### src/rtl/wb_stage_pipe_if.sv
// wb_stage_pipe_if: MEM-to-WB valid/ready handshake and instruction bundle
interface wb_stage_pipe_if #(
    parameter int XLEN   = 32,
    parameter int REG_AW = 5
);
    localparam int BOFF_W = (XLEN == 64) ? 3 : 2;
    logic              mem_valid;
    logic              mem_ready;
    logic              mem_reg_write;
    logic [REG_AW-1:0] mem_rd_addr;
    logic [1:0]        mem_wb_sel;
    logic [XLEN-1:0]   mem_alu_result;
    logic [XLEN-1:0]   mem_pc_plus4;
    logic [2:0]        mem_funct3;
    logic [BOFF_W-1:0] mem_byte_off;
    modport master (
        output mem_valid, mem_reg_write, mem_rd_addr, mem_wb_sel,
               mem_alu_result, mem_pc_plus4, mem_funct3, mem_byte_off,
        input  mem_ready
    );
    modport slave (
        input  mem_valid, mem_reg_write, mem_rd_addr, mem_wb_sel,
               mem_alu_result, mem_pc_plus4, mem_funct3, mem_byte_off,
        output mem_ready
    );
endinterface

### src/rtl/wb_stage_pipe.sv
// wb_stage_pipe: MEM/WB register, write-back mux and load extraction; WB_INSTRET_EN adds the retire counter
module wb_stage_pipe #(
    parameter int XLEN   = 32,
    parameter int REG_AW = 5
) (
    input  logic              clk,
    input  logic              rst,
    wb_stage_pipe_if.slave    mem,
    input  logic [XLEN-1:0]   dm_rdata,
    input  logic              dm_rvalid,
    input  logic              flush,
    output logic              wb_valid,
    output logic              wb_reg_write,
    output logic [REG_AW-1:0] wb_rd_addr,
    output logic [XLEN-1:0]   wb_rd_data,
    output logic [63:0]       instret
);
    localparam int BOFF_W = (XLEN == 64) ? 3 : 2;

    typedef enum logic [1:0] {EMPTY = 2'd0, WAIT = 2'd1, COMMIT = 2'd2} state_t;

    state_t            state_q, state_d;
    logic              p_rw_q, p_rw_d;
    logic [REG_AW-1:0] p_rd_q, p_rd_d;
    logic [2:0]        f3_q, f3_d;
    logic [BOFF_W-1:0] off_q, off_d;
    logic              rw_q, rw_d;
    logic [REG_AW-1:0] rd_q, rd_d;
    logic [XLEN-1:0]   data_q, data_d;
    logic [7:0]        ld_b;
    logic [15:0]       ld_h;
    logic [31:0]       ld_w;
    logic [XLEN-1:0]   ld_val;
    logic              cap;

    assign mem.mem_ready = state_q != WAIT;
    assign wb_valid      = state_q == COMMIT;
    assign wb_reg_write  = wb_valid && rw_q;
    assign wb_rd_addr    = rd_q;
    assign wb_rd_data    = data_q;

    // pick the addressed byte/half/word from the aligned read word and extend it per the latched load type
    always_comb begin
        ld_b   = 8'(dm_rdata >> {off_q, 3'b000});
        ld_h   = 16'(dm_rdata >> {off_q[BOFF_W-1:1], 4'b0000});
        ld_w   = 32'(dm_rdata >> {off_q >> 2, 5'b00000});
        ld_val = dm_rdata;
        case (f3_q)
            3'b000:  ld_val = XLEN'($signed(ld_b));
            3'b100:  ld_val = XLEN'(ld_b);
            3'b001:  ld_val = XLEN'($signed(ld_h));
            3'b101:  ld_val = XLEN'(ld_h);
            3'b010:  ld_val = (XLEN == 64) ? XLEN'($signed(ld_w)) : dm_rdata;
            3'b110:  ld_val = (XLEN == 64) ? XLEN'(ld_w) : dm_rdata;
            default: ld_val = dm_rdata;
        endcase
    end

    // next state: capture from EMPTY/COMMIT, wait for load data in WAIT; flush only aborts WAIT or blocks capture
    always_comb begin
        state_d = state_q;
        p_rw_d  = p_rw_q;
        p_rd_d  = p_rd_q;
        f3_d    = f3_q;
        off_d   = off_q;
        rw_d    = rw_q;
        rd_d    = rd_q;
        data_d  = data_q;
        cap     = mem.mem_valid && mem.mem_ready && !flush;
        if (state_q == WAIT) begin
            if (flush) begin
                state_d = EMPTY;
            end else if (dm_rvalid) begin
                state_d = COMMIT;
                rw_d    = p_rw_q && |p_rd_q;
                rd_d    = p_rd_q;
                data_d  = ld_val;
            end
        end else begin
            state_d = EMPTY;
            if (cap) begin
                p_rw_d = mem.mem_reg_write;
                p_rd_d = mem.mem_rd_addr;
                f3_d   = mem.mem_funct3;
                off_d  = mem.mem_byte_off;
                if (mem.mem_wb_sel == 2'b01) begin
                    state_d = WAIT;
                end else begin
                    state_d = COMMIT;
                    rw_d    = mem.mem_reg_write && |mem.mem_rd_addr;
                    rd_d    = mem.mem_rd_addr;
                    data_d  = (mem.mem_wb_sel == 2'b10) ? mem.mem_pc_plus4 : mem.mem_alu_result;
                end
            end
        end
    end

    // MEM/WB pipeline register and FSM state
    always_ff @(posedge clk) begin
        if (rst) begin
            state_q <= EMPTY;
            p_rw_q  <= 1'b0;
            p_rd_q  <= '0;
            f3_q    <= '0;
            off_q   <= '0;
            rw_q    <= 1'b0;
            rd_q    <= '0;
            data_q  <= '0;
        end else begin
            state_q <= state_d;
            p_rw_q  <= p_rw_d;
            p_rd_q  <= p_rd_d;
            f3_q    <= f3_d;
            off_q   <= off_d;
            rw_q    <= rw_d;
            rd_q    <= rd_d;
            data_q  <= data_d;
        end
    end

`ifdef WB_INSTRET_EN
    logic [63:0] instret_q, instret_d;

    // one more retired instruction in every commit cycle, wrapping at 2^64
    always_comb instret_d = instret_q + 64'(wb_valid);

    // retire counter register
    always_ff @(posedge clk) begin
        if (rst) instret_q <= '0;
        else     instret_q <= instret_d;
    end

    assign instret = instret_q;
`else
    assign instret = '0;
`endif
endmodule

### src/flat_wrapper.sv
// flat-port wrapper written by rule: the top's interface ports become plain ports
module wb_stage_pipe_flat 
#(
    parameter int XLEN   = 32,
    parameter int REG_AW = 5
)
  (clk, rst, dm_rdata, dm_rvalid, flush, wb_valid, wb_reg_write, wb_rd_addr, wb_rd_data, instret, mem_mem_valid, mem_mem_reg_write, mem_mem_rd_addr, mem_mem_wb_sel, mem_mem_alu_result, mem_mem_pc_plus4, mem_mem_funct3, mem_mem_byte_off, mem_mem_ready);
  wb_stage_pipe_if #(.XLEN(XLEN), .REG_AW(REG_AW)) mem_i ();
  input  logic clk;
  input  logic rst;
  input  logic [XLEN-1:0] dm_rdata;
  input  logic dm_rvalid;
  input  logic flush;
  output logic wb_valid;
  output logic wb_reg_write;
  output logic [REG_AW-1:0] wb_rd_addr;
  output logic [XLEN-1:0] wb_rd_data;
  output logic [63:0] instret;
  input wire logic [$bits(mem_i.mem_valid)-1:0] mem_mem_valid;
  input wire logic [$bits(mem_i.mem_reg_write)-1:0] mem_mem_reg_write;
  input wire logic [$bits(mem_i.mem_rd_addr)-1:0] mem_mem_rd_addr;
  input wire logic [$bits(mem_i.mem_wb_sel)-1:0] mem_mem_wb_sel;
  input wire logic [$bits(mem_i.mem_alu_result)-1:0] mem_mem_alu_result;
  input wire logic [$bits(mem_i.mem_pc_plus4)-1:0] mem_mem_pc_plus4;
  input wire logic [$bits(mem_i.mem_funct3)-1:0] mem_mem_funct3;
  input wire logic [$bits(mem_i.mem_byte_off)-1:0] mem_mem_byte_off;
  output wire logic [$bits(mem_i.mem_ready)-1:0] mem_mem_ready;
  assign mem_i.mem_valid = mem_mem_valid;
  assign mem_i.mem_reg_write = mem_mem_reg_write;
  assign mem_i.mem_rd_addr = mem_mem_rd_addr;
  assign mem_i.mem_wb_sel = mem_mem_wb_sel;
  assign mem_i.mem_alu_result = mem_mem_alu_result;
  assign mem_i.mem_pc_plus4 = mem_mem_pc_plus4;
  assign mem_i.mem_funct3 = mem_mem_funct3;
  assign mem_i.mem_byte_off = mem_mem_byte_off;
  assign mem_mem_ready = mem_i.mem_ready;
  wb_stage_pipe #(.XLEN(XLEN), .REG_AW(REG_AW)) u_core (.clk(clk), .rst(rst), .mem(mem_i), .dm_rdata(dm_rdata), .dm_rvalid(dm_rvalid), .flush(flush), .wb_valid(wb_valid), .wb_reg_write(wb_reg_write), .wb_rd_addr(wb_rd_addr), .wb_rd_data(wb_rd_data), .instret(instret));
endmodule
### config.mk
export PLATFORM = asap7
export DESIGN_NAME = wb_stage_pipe_flat
export DESIGN_NICKNAME = d
export VERILOG_FILES = /design/src/rtl/wb_stage_pipe_if.sv /design/src/rtl/wb_stage_pipe.sv /design/src/flat_wrapper.sv
export SDC_FILE = /design/constraint.sdc
export NUM_CORES = 1
export LEC_CHECK = 0
export BUFFER_PORTS_ARGS = -buffer_cell BUFx2_ASAP7_75t_R
export CELL_PAD_IN_SITES_DETAIL_PLACEMENT = 0
export CELL_PAD_IN_SITES_GLOBAL_PLACEMENT = 1
export CORE_MARGIN = 2
export CORE_UTILIZATION = 38
export CORNER = WC
export CTS_CLUSTER_DIAMETER = 30
export CTS_CLUSTER_SIZE = 10
export DETAILED_ROUTE_END_ITERATION = 8
export GPL_ROUTABILITY_DRIVEN = 0
export GPL_TIMING_DRIVEN = 0
export PLACE_DENSITY = 0.95
export RECOVER_POWER = 100
export SLEW_MARGIN = 20
export SYNTH_ARGS = -nofsm -noshare
export SYNTH_HDL_FRONTEND = slang
export SYNTH_SLANG_ARGS = --single-unit
### constraint.sdc
# times in ps, capacitances in fF
create_clock -name clk -period 940 [get_ports clk]
set_clock_uncertainty 20 [all_clocks]
set_input_delay 0 -clock clk [delete_from_list [all_inputs] [get_ports clk]]
set_output_delay 0 -clock clk [all_outputs]
set_load 5 [all_outputs]
; Word-level counts from Yosys, hierarchy flattened
; Cells that the tools add are included.
[totals]
output_inout_bits = 104
regBits = 51
elab_cells = 57
[classes]
muxes = 22
bitwise = 1
eq_ne = 12
reduce_logical = 12
shifts = 2
[op_table]
columns = cell, n
row1 = $mux W32, 6
row2 = $pmux W32 S4, 1
row3 = $shr A32 B5 Y16, 1
row4 = $shr A32 B5 Y8, 1
row5 = $mux W5, 5
row6 = $mux W2, 5
row7 = $reduce_or A5 Y1, 2
row8 = $eq A3 B3 Y1 const B, 2
row9 = $logic_and A1 B1 Y1, 5
row10 = $mux W1, 5
row11 = $eq A2 B1 Y1 const B, 2
row12 = $eq A2 B2 Y1 const B, 2
row13 = $ne A2 B1 Y1 const B, 2
row14 = $ne A2 B2 Y1 const B, 2
row15 = $reduce_and A4 Y1, 1
row16 = $eq A3 B1 Y1 const B, 1
row17 = $logic_not A3 Y1, 1
row18 = $ne A3 B3 Y1 const B, 1
row19 = $reduce_and A2 Y1, 1
row20 = $reduce_bool A2 Y1, 1
row21 = $logic_not A1 Y1, 1
row22 = $not A1 Y1, 1

; Logic depth before layout (Yosys ltp)
; Gate-level depths: netlist (run 1).
[depth]
ltp_word = 5
mapped_depth = 8
ltp_nobuf = 6

; Worst setup path after synthesis (run 1)
; No wires, ideal clock.
[synth_path]
kind = register to register
from = reg u_core.state_q[1]
to = reg u_core.data_q[10] (netlist: u_core.wb_rd_data[10])
synth_period_minus_slack_ps = 460.8
required_ps = 891.7
t_arrival_ps = 412.5
path_stages_with_launch = 9
slack_ps = 479.2
n_path_buf = 3
path_cell_list = DFFHQNx1 > INVx3 > OA211x2 > AO32x1 > BUFx6f > BUFx2 > BUFx3 > NOR2x1 > OA21x2
[synth_via]
elab_chain_cells = 5
elab_cells_between_ends = 10
cone_classes = 5 x eq/ne / 1 x mux / 4 x reduce/logical
[synth_lines]
columns = element, line_no
row1 = start: declaration, wb_stage_pipe.sv:22  ; state_t state_q, state_d;
row2 = start signal: assignment, wb_stage_pipe.sv:110  ; state_q <= state_d;
row3 = $ne A2 B1 Y1, wb_stage_pipe.sv:36  ; assign mem.mem_ready = state_q != WAIT;
row4 = $logic_and A1 B1 Y1 (2 in a row), wb_stage_pipe.sv:69  ; cap = mem.mem_valid && mem.mem_ready && !flush;
row5 = $reduce_bool A2 Y1 (no line), -
row6 = $reduce_and A4 Y1 (no line), -
row7 = end signal: assignment, wb_stage_pipe.sv:117  ; data_q <= data_d;
row8 = end: declaration, wb_stage_pipe.sv:29  ; logic [XLEN-1:0] data_q, data_d;
; Several ways; a longest one is shown, not always the timed one.
; A chain may end at the register's enable or synchronous reset.

; Worst setup path after layout (run 1)
[layout_path]
from = reg u_core.state_q[1]
to = reg u_core.rd_q[3] (netlist: u_core.wb_rd_addr[3])
[layout_via]
elab_chain_cells = 5
elab_cells_between_ends = 10
cone_classes = 5 x eq/ne / 1 x mux / 4 x reduce/logical
[layout_lines]
columns = element, line_no
row1 = $ne A2 B1 Y1, wb_stage_pipe.sv:36
row2 = $logic_and A1 B1 Y1 (2 in a row), wb_stage_pipe.sv:69
row3 = $reduce_bool A2 Y1 (no line), -
row4 = $reduce_and A4 Y1 (no line), -
row5 = end signal: assignment, wb_stage_pipe.sv:116  ; rd_q <= rd_d;
row6 = end: declaration, wb_stage_pipe.sv:28  ; logic [REG_AW-1:0] rd_q, rd_d;
; Several ways; a longest one is shown, not always the timed one.

==> run metrics, run 1 <==
largest net degree at the start of global routing 17; most common cell in the netlist BUFx2; Critical Path RT roughly 1000 ps; # IOs between 200 and 250; synth top area cells DFFHQNx1 (25%), BUFx2 (15%), OA211x2 (9.9%), AO221x1 (6.4%), AND2x2 (5.8%); RSZ-0062 raised after global routing false; critical setup path kind flop to flop; placed cells ~840; die width about 16 um; period utilisation layout 59.7%; Residual DRC 0; internal reg-to-reg setup slack 378 ps; top-area cell type share of the netlist area about a quarter; first-pass GRT wire length 2890 um; status complete, but fails checks; FMAX ~1.8 GHz; Mapped Cells roughly 540; crit path DAT 612 ps; Util after Layout a little over half; ANT cells 0; Yosys top cell by area DFFHQNx1; Finish-stage setup viols 0; vias in the first global route around 5,400; Initial Utilization roughly two fifths; Slew HR slightly above 60%; wire per inst about 2.3 um; min-delay worst type input pin to flop; # fillers between 800 and 900; grt M2 use roughly 17%; Yosys reg bits between 50 and 60; busiest layer in global routing M2; synth unique cells 27; final non-filler cell total a little under 900; Antenna Nets Post-Route 0; grt ovf 0; peak supply drop approximately 760 uV; power per cell area around 1900 mW/mm^2; WHS -1.94 ps; Core Area 151 um^2; CP endpoint kind flop; TritonCTS clock tree done; first-pass iteration count of the detailed router 4; Layout Nets roughly 910; failing checks negative hold slack; Seq/Total Area, Yosys 25.1%; CTS root buffer BUFx4; CTS max path bufs 2; Primary FF master, synth DFFHQNx1; Critical Path Start Type flop; synth cell count leaders BUFx2 (119), DFFHQNx1 (51), OA211x2 (50), INVx1 (46), AND2x2 (39); post_cts resized 0; clock sinks 51; Worst-Skew Late Latency 88 ps; share of layout cells above drive strength 1 ~57%; M3 Use GR roughly 15%; row count between 40 and 50; Final Max Tran Viols 0; # Post-CTS Setup Buffers 0; hold_buf cts 36; Tot GR Track Use under 10%; worst slew pin tran approximately 120 ps; CTS Buf Count 5; final hold vios 4; DIE AREA between 200 and 300 um^2; HPWL after DPL between 1500 and 2000 um; Lkg Pwr between 1 and 1.5 uW; Port-buffer cells approximately 150; YS warnings 1; initial DRC count ~180; CTS H-Tree Depth 2; max-capacitance violation count 0; final wirelength 2000 um; largest fanout on the critical path 10; die span in y roughly 16 um; vias 5,967; M4 usage about 5.9%; Mapped Area a little under 60 um^2; Post-synth ARST share 0%; min Tclk post-route between 500 and 600 ps; vias per inst about 6.7; Layout area overhead 33.7%; syn avg cell area roughly 0.11 um^2; CTS clk-pin slew, worst paths between 40 and 50 ps; setup TNS 0 ps
[critical path, cell delays in order (launching register included)]
cell      delay (ps)
DFFHQNx1         134
INVx3             31
OA211x2           69
AO32x1            52
BUFx2             49
BUFx2             63
OA211x2           69
AOI211x1          24
BUFx2             33
[layout by cell type, fill, tap and decap left out, drive strengths merged, types with 7 or more instances in the layout]
cell	Yosys	routed
BUF	135	330
TIELO	1	64
DFFHQN	51	51
OA211	50	50
INV	49	50
AND2	39	39
AND3	37	37
AO21	34	34
AO221	26	26
OR3	20	20
AO32	18	18
OA21	17	17
NOR2	16	16
NAND2	14	14
AND4	10	10
AOI211	7	7
AO222	7	7
[per-stage QoR]
stage	power, uW	hold slack (ps)	cell area (um^2)	worst slack, ps
3_5_place_dp	114	6.62	75.6	433
6_report	149	-1.94	79.1	378
4_1_cts	149	0.330	79.4	414
5_1_grt	153	1.62	79.1	367
2_1_floorplan	100	-26.2	61.9	479
3_3_place_gp	113	5.51	75.6	437
[flip-flops by register name, indices dropped and copies added, names as in the netlist]
| name | count |
|---|---|
| u_core.wb_rd_data | 32 |
| u_core.p_rd_q | 5 |
| u_core.wb_rd_addr | 5 |
| u_core.f3_q | 3 |
| u_core.off_q | 2 |
| u_core.state_q | 2 |
| u_core.p_rw_q | 1 |
| u_core.rw_q | 1 |
[path summary, 6_finish.rpt]
check | depth (start not counted) | start | to
worst max-delay path | 8 | u_core.state_q[1]$_SDFFE_PP0P_ | u_core.wb_rd_addr[3]$_SDFFE_PP0P_
worst min-delay path | 5 | rst | u_core.wb_rd_addr[4]$_SDFFE_PP0P_
worst max register to register | 8 | u_core.state_q[1]$_SDFFE_PP0P_ | u_core.wb_rd_addr[3]$_SDFFE_PP0P_
worst min register to register | 2 | u_core.wb_rd_addr[0]$_SDFFE_PP0P_ | u_core.wb_rd_addr[0]$_SDFFE_PP0P_
[logic make-up after synthesis]
| group | Yosys count | share of synthesized area (%) |
|---|---|---|
| DFF | 51 | 25.1 |
| and+or+nand+nor | 143 | 21.5 |
| buffers and inverters | 184 | 21.2 |
| other | 1 | 0.0739 |
| AOI/OAI and AO/OA | 160 | 32.1 |
[cell type report]
cell class                      count  area, um^2  share of cell area [%]
Clock inverter                      1       0.102                   0.129
Buffer                            135        10.0                    12.7
Tie cell                           64        2.80                    3.54
Inverter                           49        2.19                    2.76
Sequential cell                    51        14.9                    18.8
Tap cell                           90        2.62                    3.32
Multi-Input combinational cell    303        31.7                    40.1
Clock buffer                        7        1.06                    1.35
Timing Repair Buffer              188        13.7                    17.3
[routing by layer]
metal / vias up / wire (um)
M1: 2292 / -
M2: 2971 / 653
M3: 571 / 827
M4: 133 / 339
M5: 0 / 177
M6: 0 / 0
M7: - / 0
[power by group]
part           switching, uW  total [uW]  leakage, uW  internal [uW]
clock network           17.3        35.2       0.0218           18.0
registers               1.95        56.2        0.136           54.2
logic                   29.4        57.6        0.929           27.3
Note: power is estimated with default switching activity, not from simulation.
==> inputs of run 2 (changes only) <==
CORE_UTILIZATION = 35   (was 38)
PLACE_DENSITY = 0.91   (was 0.95)
clock period = 563 ps   (was 940 ps; I/O delays follow)
==> run 2 against run 1 <==
  * The flow now finishes without violations
  * Sequential power is 67% higher
  * Hold slack better by 6.1 ps
  * Setup slack worse by 350 ps
  * Maximum frequency is 5.4% higher
  * Utilization is 3.9 points lower
  * Count of clock-buffer cells in the layout stayed put
  * Sequential cell count stayed put
  * First-iteration DRC count is 0.56% lower
  * Power is 67% higher
  * Final area is 0.50% higher
  * Wire length is 0.70% higher
  * Non-clock buffer count is 2 higher
  * Critical path type unchanged
==> run metrics, run 2 (synthesized netlist as in run 1, its figures left out) <==
final worst slack 30.3 ps; Critical Path Start Type flop; die width between 15 and 20 um; # fillers between 1,000 and 1,500; worst slew pin tran between 100 and 150 ps; Antenna Nets Post-Route 0; Reg power frac between 30% and 40%; DIE AREA 289 um^2; CTS clk-pin slew, worst paths approximately 44 ps; grt ovf 0; Slew HR 60.7%; Port-buffer cells approximately 150; FF+latch area ~15 um^2; # IOs 218; Layout area overhead 34.4%; CTS max path bufs 2; Worst-Skew Late Latency slightly below 90 ps; # Post-CTS Setup Buffers 0; critical setup path kind flop to flop; FMAX 1.88 GHz; Largest register FFs 32; period utilisation layout 94.6%; status complete, no violations; Gate power share 38.6%; final hold vios 0; Critical Path RT about 610 ps; Util after Layout between 40 and 50%; Core Area roughly 160 um^2; worst reg2reg startpoint u_core.state_q[1]$_SDFFE_PP0P_; most common cell after layout, fill and taps aside BUFx2; CTS Buf Count 5; setup TNS 0 ps; worst hold start mem_mem_alu_result[10]; power per cell area about 3100 mW/mm^2; CP endpoint kind flop; max-capacitance violation count 0; Lkg Pwr approximately 1.1 uW; first-pass GRT wire length about 2900 um; largest fanout on the critical path 10; vias in the first global route 5,302; Layout Nets approximately 910; switching share of total power around a third; peak supply drop between 1000 and 1500 uV; row count 47; Int Pwr between 150 and 200 uW; share of layout cells above drive strength 1 56.6%; initial DRC count about 180; largest net degree at the start of global routing 17; first-pass iteration count of the detailed router 4; vias approximately 5,800; Final Max Tran Viols 0; crit path DAT about 580 ps; most frequent cells in the layout BUFx2 (320), TIELOx1 (64), DFFHQNx1 (51); ANT cells 0; Sw Pwr just over 80 uW; CTS H-Tree Depth 2; final wirelength slightly above 2000 um; placed cells ~850; RSZ-0062 raised after global routing false; min Tclk post-route roughly 530 ps; clock network power share about a quarter; wire per inst 2.25 um; Worst Setup SP u_core.state_q[1]$_SDFFE_PP0P_; TritonCTS clock tree done; final non-filler cell total around 890; Initial Utilization between 30% and 40%; area of the multi-input gates ~32 um^2; CTS root buffer BUFx4; die span in y ~17 um; Residual DRC 0; clock sinks between 50 and 60; Tot GR Track Use 8.09%; vias per inst between 6 and 7; post-place setup slack 52.7 ps; min-delay worst type input pin to flop; HPWL after DPL approximately 1700 um; Finish-stage setup viols 0
run 2: worst paths after layout:
| path | to | slack, ps | depth (start not counted) |
|---|---|---|---|
| worst max register to register | u_core.rw_q$_SDFFE_PP0P_ | 30 | 8 |
| worst max-delay path | u_core.rw_q$_SDFFE_PP0P_ | 30 | 8 |
| worst min register to register | u_core.rw_q$_SDFFE_PP0P_ | 91 | 2 |
| worst min-delay path | u_core.wb_rd_data[10]$_SDFFE_PP0P_ | 4 | 4 |
run 2: per-stage QoR:
stage | instance area [um^2] | power [uW] | hold slack, ps
after floorplan | 61.9 | 166 | -26.2
final | 79.5 | 248 | 4.20
after global routing | 79.5 | 256 | 0.468
after detailed placement | 75.7 | 189 | 6.25
after CTS | 79.6 | 249 | 0.895
after global placement | 75.7 | 189 | 5.73
run 2: power by group through the flow:
stage,logic [uW],clock network [uW],registers (uW)
CTS,95.4,59.3,93.8
finish,95.8,58.9,93.8
global route,100,62.1,94.1
detailed placement,91.8,0,97.4
global placement,91.5,0,97.4
floorplan,69.5,0,96.9
run 2: layout make-up:
| class | count | share of cell area, % |
|---|---|---|
| plain buffers | 135 | 12.8 |
| flip-flops and latches | 51 | 18.7 |
| repair buffers | 190 | 17.4 |
| inverters | 49 | 2.75 |
| tie cells | 64 | 3.52 |
| well taps | 94 | 3.45 |
| multi-input cells | 303 | 39.9 |
| clock inverters | 1 | 0.128 |
| clock buffers | 7 | 1.34 |
run 2: repair_timing:
item	4_1_cts	5_1_grt
endpoints found under the hold margin	18	1
gates resized for setup	0	0
setup endpoints to repair	0	0
hold buffers	37	1
run 2: routing by layer:
layer / track usage, % / share of wire (%) / wire length (um) / vias to the layer above
M1: - / - / - / 2296
M2: 17.1 / 35 / 708 / 2909
M3: 14.2 / 40 / 814 / 483
M4: 5.08 / 16 / 323 / 137
M5: 3.61 / 8.2 / 165 / 0
M6: 0 / 0 / 0 / 0
M7: 0 / 0 / 0 / -
run 2: critical path, cell delays in order, from the launching register on:
cell      delay, ps
DFFHQNx1        134
INVx3            30
OA211x2          70
AO32x1           58
BUFx6f           35
BUFx2            46
OA211x2          64
AOI211x1         22
BUFx2            32
